File: src/rtl/uart_sram_tx_interface_pkg.sv
// State types and UART framing constants shared by the SRAM-side interfaces.
// UART_TX_PARITY_EN switches the transmit framing from 8N1 to 8E1.
package uart_sram_tx_interface_pkg;

  typedef enum logic [2:0] {
    S_IDLE,
    S_ENABLE_UART_RX,
    S_WAIT_UART_RX,
    S_VGA,
    S_UART_TX
  } top_state_type;

  typedef enum logic [2:0] {
    S_TX_IDLE,
    S_TX_READ,
    S_TX_WAIT,
    S_TX_SEND_HI,
    S_TX_SEND_LO,
    S_TX_DONE
  } tx_state_type;

`ifdef UART_TX_PARITY_EN
  localparam int UART_BITS_PER_FRAME = 11;
`else
  localparam int UART_BITS_PER_FRAME = 10;
`endif

  typedef logic [UART_BITS_PER_FRAME-1:0] uart_frame_t;

  // Bit 0 leaves the pin first: start, data LSB first, optional parity, stop.
  function automatic uart_frame_t build_frame(input logic [7:0] data);
`ifdef UART_TX_PARITY_EN
    return {1'b1, ^data, data, 1'b0};
`else
    return {1'b1, data, 1'b0};
`endif
  endfunction

endpackage

File: src/rtl/uart_sram_tx_interface_serializer.sv
// One-byte UART transmitter: Load is taken only while Idle, each bit lasts
// CLKS_PER_BIT cycles, Byte_done marks the last cycle of the stop bit.
module uart_tx_serializer
  import uart_sram_tx_interface_pkg::*;
#(
  parameter int CLKS_PER_BIT = 434
) (
  input  logic       Clock,
  input  logic       Reset,
  input  logic       Load,
  input  logic [7:0] Data,
  output logic       TX,
  output logic       Byte_done,
  output logic       Idle
);

  localparam int BAUD_W = (CLKS_PER_BIT > 1) ? $clog2(CLKS_PER_BIT) : 1;
  localparam logic [BAUD_W-1:0] BAUD_LAST = BAUD_W'(CLKS_PER_BIT - 1);
  localparam logic [3:0] BIT_LAST = 4'(UART_BITS_PER_FRAME - 1);

  uart_frame_t       frame_q;
  logic              active_q;
  logic [BAUD_W-1:0] baud_q;
  logic [3:0]        bit_q;
  logic              bit_end;

  assign bit_end   = active_q && (baud_q == BAUD_LAST);
  assign Byte_done = bit_end && (bit_q == BIT_LAST);
  assign Idle      = !active_q;
  // Shift register resets to ones so the line idles high, even mid-frame.
  assign TX        = frame_q[0];

  always_ff @(posedge Clock or posedge Reset) begin
    if (Reset) begin
      frame_q  <= '1;
      active_q <= 1'b0;
      baud_q   <= '0;
      bit_q    <= '0;
    end else if (!active_q) begin
      if (Load) begin
        frame_q  <= build_frame(Data);
        active_q <= 1'b1;
        baud_q   <= '0;
        bit_q    <= '0;
      end
    end else if (bit_end) begin
      frame_q <= {1'b1, frame_q[UART_BITS_PER_FRAME-1:1]};
      baud_q  <= '0;
      bit_q   <= bit_q + 4'd1;
      if (bit_q == BIT_LAST) begin
        active_q <= 1'b0;
      end
    end else begin
      baud_q <= baud_q + BAUD_W'(1);
    end
  end

endmodule

File: src/rtl/uart_sram_tx_interface.sv
// Dumps Word_count SRAM words out of UART_TX_O, high byte first; first start bit
// appears 2+SRAM_READ_LATENCY cycles after Start. Framing set by UART_TX_PARITY_EN.
module uart_sram_tx_interface
  import uart_sram_tx_interface_pkg::*;
#(
  parameter int CLKS_PER_BIT      = 434,
  parameter int SRAM_READ_LATENCY = 2
) (
  input  logic        Clock,
  input  logic        Reset,
  input  logic        Start,
  input  logic [17:0] Start_address,
  input  logic [17:0] Word_count,
  output logic [17:0] SRAM_address,
  input  logic [15:0] SRAM_read_data,
  output logic        SRAM_we_n,
  output logic        UART_TX_O,
  output logic        Busy,
  output logic        Done
);

  localparam int WAIT_W = $clog2(SRAM_READ_LATENCY + 1);
  localparam logic [WAIT_W-1:0] WAIT_LAST = WAIT_W'(SRAM_READ_LATENCY - 1);

  tx_state_type      state_q;
  tx_state_type      state_d;
  logic [17:0]       count_q;
  logic [15:0]       word_q;
  logic [WAIT_W-1:0] wait_q;
  logic              busy_q;
  logic              ser_load;
  logic [7:0]        ser_data;
  logic              byte_done;
  logic              ser_idle;

  assign SRAM_we_n = 1'b1;
  assign Busy      = busy_q;

  uart_tx_serializer #(
    .CLKS_PER_BIT(CLKS_PER_BIT)
  ) u_serializer (
    .Clock    (Clock),
    .Reset    (Reset),
    .Load     (ser_load),
    .Data     (ser_data),
    .TX       (UART_TX_O),
    .Byte_done(byte_done),
    .Idle     (ser_idle)
  );

  always_ff @(posedge Clock or posedge Reset) begin
    if (Reset) begin
      state_q <= S_TX_IDLE;
    end else begin
      state_q <= state_d;
    end
  end

  always_comb begin
    state_d = state_q;
    unique case (state_q)
      S_TX_IDLE: begin
        if (Start) begin
          state_d = (Word_count == '0) ? S_TX_DONE : S_TX_READ;
        end
      end
      S_TX_READ:    state_d = S_TX_WAIT;
      S_TX_WAIT: begin
        if (wait_q == WAIT_LAST) begin
          state_d = S_TX_SEND_HI;
        end
      end
      S_TX_SEND_HI: begin
        if (byte_done) begin
          state_d = S_TX_SEND_LO;
        end
      end
      S_TX_SEND_LO: begin
        if (byte_done) begin
          state_d = (count_q == 18'd1) ? S_TX_DONE : S_TX_READ;
        end
      end
      S_TX_DONE:    state_d = S_TX_IDLE;
      default:      state_d = S_TX_IDLE;
    endcase
  end

  // The serializer goes idle on the byte_done edge, so the low byte is
  // handed over exactly one cycle after the high byte finishes.
  always_comb begin
    ser_load = 1'b0;
    ser_data = word_q[15:8];
    Done     = 1'b0;
    case (state_q)
      S_TX_SEND_HI: ser_load = ser_idle;
      S_TX_SEND_LO: begin
        ser_load = ser_idle;
        ser_data = word_q[7:0];
      end
      S_TX_DONE:    Done = 1'b1;
      default:      ;
    endcase
  end

  always_ff @(posedge Clock or posedge Reset) begin
    if (Reset) begin
      SRAM_address <= '0;
      count_q      <= '0;
      word_q       <= '0;
      wait_q       <= '0;
      busy_q       <= 1'b0;
    end else begin
      case (state_q)
        S_TX_IDLE: begin
          if (Start && (Word_count != '0)) begin
            SRAM_address <= Start_address;
            count_q      <= Word_count;
            busy_q       <= 1'b1;
          end
        end
        S_TX_READ: wait_q <= '0;
        S_TX_WAIT: begin
          if (wait_q == WAIT_LAST) begin
            word_q <= SRAM_read_data;
          end else begin
            wait_q <= wait_q + WAIT_W'(1);
          end
        end
        S_TX_SEND_LO: begin
          if (byte_done) begin
            SRAM_address <= SRAM_address + 18'd1;
            count_q      <= count_q - 18'd1;
          end
        end
        S_TX_DONE: busy_q <= 1'b0;
        default:   ;
      endcase
    end
  end

endmodule

File: config.mk
export PLATFORM = ihp-sg13g2
export DESIGN_NAME = uart_sram_tx_interface
export DESIGN_NICKNAME = d
export VERILOG_FILES = /design/src/rtl/uart_sram_tx_interface_pkg.sv /design/src/rtl/uart_sram_tx_interface_serializer.sv /design/src/rtl/uart_sram_tx_interface.sv
export SDC_FILE = /design/constraint.sdc
export NUM_CORES = 1
export LEC_CHECK = 0
export CORE_MARGIN = 22
export CORE_UTILIZATION = 55
export CTS_CLUSTER_DIAMETER = 60
export DETAILED_ROUTE_END_ITERATION = 10
export DONT_BUFFER_PORTS = 1
export MAX_ROUTING_LAYER = Metal4
export PLACE_DENSITY = 0.78
export SLEW_MARGIN = 20
export SYNTH_ARGS = -nofsm -noshare
export SYNTH_HDL_FRONTEND = slang
export SYNTH_HIERARCHICAL = 1
export SYNTH_SLANG_ARGS = --single-unit
File: constraint.sdc
create_clock -name Clock -period 4.6 [get_ports Clock]
set_clock_uncertainty 0.2 [all_clocks]
set_input_delay 0.23 -clock Clock [delete_from_list [all_inputs] [get_ports Clock]]
set_output_delay 0.23 -clock Clock [all_outputs]
set_load 0.005 [all_outputs]
; ---- Word-level counts from Yosys, hierarchy flattened
; Index checks and enable logic that the tools add are counted.
; Widths: inputs -> output; s select.
[totals]
output_inout_bits = 22
word_cells = 82
reg_bits = 82
[op_classes]
n_eq_ne = 16
n_reduce_logical = 18
n_addsub = 5
n_mux = 33
[op_table]
columns = cell, count
row1 = $mux 18, 4
row2 = $pmux 18 s2, 2
row3 = $mux 10, 3
row4 = $mux 9, 3
row5 = $add 18x1->18 const B, 1
row6 = $eq 18x1->1 const B, 1
row7 = $logic_not 18->1, 1
row8 = $mux 3, 6
row9 = $reduce_bool 18->1, 1
row10 = $sub 18x1->18 const B, 1
row11 = $pmux 3 s5, 1
row12 = $ne 2x2->1 const B, 7
row13 = $mux 4, 3
row14 = $add 9x1->9 const B, 1
row15 = $eq 9x9->1 const B, 1
row16 = $mux 8, 1
row17 = $reduce_and 2->1, 4
row18 = $reduce_bool 2->1, 4
row19 = $mux 1, 7
row20 = $eq 3x2->1 const B, 2
row21 = $eq 3x3->1 const B, 2
row22 = $add 4x1->4 const B, 1
row23 = $eq 4x4->1 const B, 1
row24 = $pmux 2 s2, 1
row25 = 11 further kinds, 13

; ---- Logic depth before layout (Yosys ltp)
[depth]
ltp_word = 5
mapped_depth = 12
ltp_nobuf = 9

; ---- Cells and area by module
; The synthesis kept the hierarchy.
[by_module_without_submodules]
columns = module, instances, cells_each, seq_area_each_um2, area_per_inst_um2
row1 = uart_sram_tx_interface, 1, 377, 2841.4, 6155.4
row2 = uart_tx_serializer, 1, 172, 1126.7, 2527.4

; ---- Worst setup path before layout
; OpenSTA, ideal clock, no wires.
[synth_path]
kind = register -> register
from = reg u_serializer.baud_q[4]
to = reg count_q[3]
arrival_time_ps = 1395
t_required_ps = 4272
setup_time_ps = 128
stages_incl_launch_ff = 10
slack_ps = 2877
cell_sequence = dfrbpq_1 nand4_1 nor4_1 and3_1 mux2_1 nand2_1 a21oi_1 buf_2 o21ai_1 a22oi_1
[synth_between]
elab_chain_len = 5
[synth_lines]
columns = item, line
row1 = from (decl), uart_sram_tx_interface_serializer.sv:23  ; logic [BAUD_W-1:0] baud_q;
row2 = from (signal assigned), uart_sram_tx_interface_serializer.sv:54  ; baud_q <= baud_q + BAUD_W'(1);
row3 = $eq 9x9->1, uart_sram_tx_interface_serializer.sv:27  ; assign bit_end = active_q && (baud_q == BAUD_LAST);
row4 = $logic_and 1x1->1, uart_sram_tx_interface_serializer.sv:27
row5 = $logic_and 1x1->1, uart_sram_tx_interface_serializer.sv:28  ; assign Byte_done = bit_end && (bit_q == BIT_LAST);
row6 = net byte_done, uart_sram_tx_interface.sv:33  ; logic byte_done;
row7 = $ne 2x2->1 (no line), --
row8 = $reduce_and 3->1 (no line), --
row9 = to (signal assigned), uart_sram_tx_interface.sv:117  ; count_q <= Word_count;
row10 = to (signal assigned), uart_sram_tx_interface.sv:132  ; count_q <= count_q - 18'd1;
row11 = to (decl), uart_sram_tx_interface.sv:27  ; logic [17:0] count_q;
; The timed path passes the listed nets, and every way through them passes these cells.
; A chain may end at the register's enable or synchronous reset.

; ---- Worst setup path in the final report
[layout_path]
from = reg u_serializer.baud_q[4]
to = reg SRAM_address[3]
[layout_between]
elab_chain_len = 5
[layout_lines]
columns = item, line
row1 = $eq 9x9->1, uart_sram_tx_interface_serializer.sv:27
row2 = $logic_and 1x1->1, uart_sram_tx_interface_serializer.sv:27
row3 = $logic_and 1x1->1, uart_sram_tx_interface_serializer.sv:28
row4 = net byte_done, uart_sram_tx_interface.sv:33
row5 = $ne 2x2->1 (no line), --
row6 = $reduce_and 3->1 (no line), --
row7 = to (signal assigned), uart_sram_tx_interface.sv:116  ; SRAM_address <= Start_address;
row8 = to (signal assigned), uart_sram_tx_interface.sv:131  ; SRAM_address <= SRAM_address + 18'd1;
row9 = to (decl), uart_sram_tx_interface.sv:14  ; output logic [17:0] SRAM_address,
; The timed path passes the listed nets, and every way through them passes these cells.

==> metrics.txt <==
syn_area_per_cell=about 16 sq um; RSZ-0062 raised after global routing=no; CTS H-tree depth=4; die footprint=between 20000 and 30000 sq um; DR DRC count=0; Design Power=approximately 2600 uW; Clock transition at path regs=0.04 ns; Syn Inst Count=between 500 and 600; Final #Nets=694; gp weighted congestion=around 0.67; Worst Setup Start Kind=flop; register bit total from synthesis=just over 80; # fillers=742; kind of critical path=reg -> reg; setup TNS=0 ns; Max Cap Viol=0; die span in y=between 150 and 200 microns; Gates resized, CTS repair=0; CP Max Fanout=8; pre-CTS WS=1.86 ns; CTS tree=built; Clock Path Buffers=2; total CTS buffers=17; # setup viols final=0; syn nets=around 600; Max Clk Rate=roughly 0.36 GHz; Hold Path Class=in -> reg; Die Width=about 170 microns; total track usage=12.3%; Final WS setup=about 1.8 ns; Synth cell types=37; Tcrit/Tclk final=between 60% and 70%; routed wl Metal3=about 7500 microns; port bufs=0; Metal4 WL=around 1300 microns; Pwr per Cell Area=roughly 260 nW/um^2; largest net degree at the start of global routing=17; vias in the first global route=4364; post-DP HPWL=around 13000 microns; Synth Cell Area=roughly 8700 sq um; Initial DRC Count=354; Critical Path RT=between 4 and 5 ns; Top-Level Pins=77; WHS=around 0.023 ns; Routed Metal2 length=between 9000 and 10000 microns; worst skew pair latency=~0.34 ns; failing checks=max-fanout violations; Top FF cell, synth=dfrbpq_1; Routed WL=~19000 microns; outcome=finished, violations left; core region area=15600 sq um; Slew Limit Headroom=between 80% and 90%; global-route wire length before repair=29400 microns; Synth warnings=4; Max IR drop VDD=between 4000 and 5000 uV; vias per cell=just over 7; Leak Pwr=~0.42 uW; Tightest Pin Transition=0.406 ns; Root Buffer=buf_4; total global routing overflow=0; commonest non-fill, non-tap cell in the layout=o21ai_1; layout cell share with drive strength beyond 1=under 10%; commonest cells after routing, fill and taps aside=o21ai_1, dfrbpq_1, dlygate4sd3_1; initial antenna violation count=0; tap cells=0; Slew Viols, Final=0; wire per inst=around 28 microns; Final Hold Fails=0; # diodes=0; Vias=~4600; critical path data arrival time=2.80 ns; Seq/Total Area, Yosys=a little under half; CTS Sinks=81; final worst path period need=roughly 2.8 ns; flop-to-flop setup slack=~1.8 ns; row count=33; critical path endpoint category=flop; Antenna Nets Post-Route=0; TritonRoute pass-1 iters=5; max-fanout violation count=1; Initial Util=roughly 56%; Layout area overhead=15.2%
==> cell type report <==
cell class                      instances  area, sq um  share of cell area [%]
Clock buffer                           17          392                    3.92
Multi-Input combinational cell        405         4150                    41.5
Timing Repair Buffer                  105         1250                    12.5
Clock inverter                         15         81.6                   0.816
Tie cell                                1         7.26                  0.0725
Sequential cell                        81         3970                    39.7
Inverter                               28          154                    1.54
==> path summary, 6_finish.rpt <==
kind / from / endpoint / cells after the start
min in group asynchronous: Reset / word_q[14]$_DFFE_PP0P_ / 2
worst max-delay path: u_serializer/baud_q[4]$_DFFE_PP0P_ / SRAM_address[3]$_DFFE_PP0P_ / 12
max in group asynchronous: Reset / SRAM_address[3]$_DFFE_PP0P_ / 5
worst min register to register: u_serializer/frame_q[8]$_DFFE_PP1P_ / u_serializer/frame_q[7]$_DFFE_PP1P_ / 2
worst min-delay path: Word_count[14] / state_q[2]$_DFFE_PP0P_ / 5
worst max register to register: u_serializer/baud_q[4]$_DFFE_PP0P_ / SRAM_address[3]$_DFFE_PP0P_ / 12
==> stage by stage <==
stage          utilization (%)  cell area (sq um)  cells
6_report                  64.0              10000    652
5_1_grt                   64.0              10000    652
4_1_cts                   64.0              10000    652
3_5_place_dp              55.4               8650    566
3_3_place_gp              55.4               8650    566
2_1_floorplan                -               8680    549
==> timing repair <==
| action | 4_1_cts | 5_1_grt |
|---|---|---|
| setup buffers | 0 | 0 |
| hold buffers | 54 | 0 |
| hold endpoints to repair | 57 | 0 |
==> power by group <==
| group | switching, uW | total [uW] | internal [uW] |
|---|---|---|---|
| Clock | 196 | 469 | 272 |
| Sequential | 185 | 1520 | 1330 |
| Combinational | 324 | 619 | 295 |
==> Yosys cell counts (all sizes together) (5+ instances only) <==
library cell | number | area [sq um]
a221oi | 5 | 72.6
nand3 | 27 | 245
nor2 | 28 | 210
and3 | 8 | 102
a21oi | 37 | 336
nor3 | 23 | 230
nand2b | 29 | 269
nor4 | 15 | 196
dfrbpq | 81 | 3970
and2 | 25 | 227
nor2b | 7 | 63.5
inv | 28 | 154
nand2 | 24 | 178
o21ai | 82 | 744
mux2 | 27 | 490
a22oi | 25 | 271
a21o | 14 | 178
nand4 | 17 | 185
buf | 34 | 403
==> logic make-up (layout without fill, tap and decap cells) <==
logic type / after synthesis / in the layout / synth area share, %
compound gates: 163 / 163 / 18.4
xor+xnor: 1 / 1 / 0.167
buf+inv: 62 / 165 / 6.42
flops: 81 / 81 / 45.7
mux: 27 / 27 / 5.64
other cells: 1 / 1 / 0.0836
simple gates: 214 / 214 / 23.6
==> per-layer routing <==
metal   track usage (%)  part of all wire, %
Metal4            0.348                  6.8
Metal3             12.2                   40
Metal2             24.4                   53
Metal5                -                    0
==> worst max-delay path: stages (launching register included) <==
cell and delay [ns]:
dfrbpq_1 0.25, nand4_1 0.15, nor4_1 0.35, and3_1 0.27, mux2_1 0.12, nand2_1 0.07
a21oi_1 0.27, buf_1 0.23, buf_1 0.19, buf_1 0.20, buf_1 0.19, o21ai_1 0.08
a22oi_1 0.09
==> registers in the layout, indices dropped and copies added, names as in the netlist <==
name / cells
u_serializer/frame_q: 9
state_q: 3
word_q: 16
SRAM_address: 18
u_serializer/active_q: 1
wait_q: 2
Busy: 1
u_serializer/baud_q: 9
count_q: 18
u_serializer/bit_q: 4
Note: power is estimated with default switching activity, not from simulation.
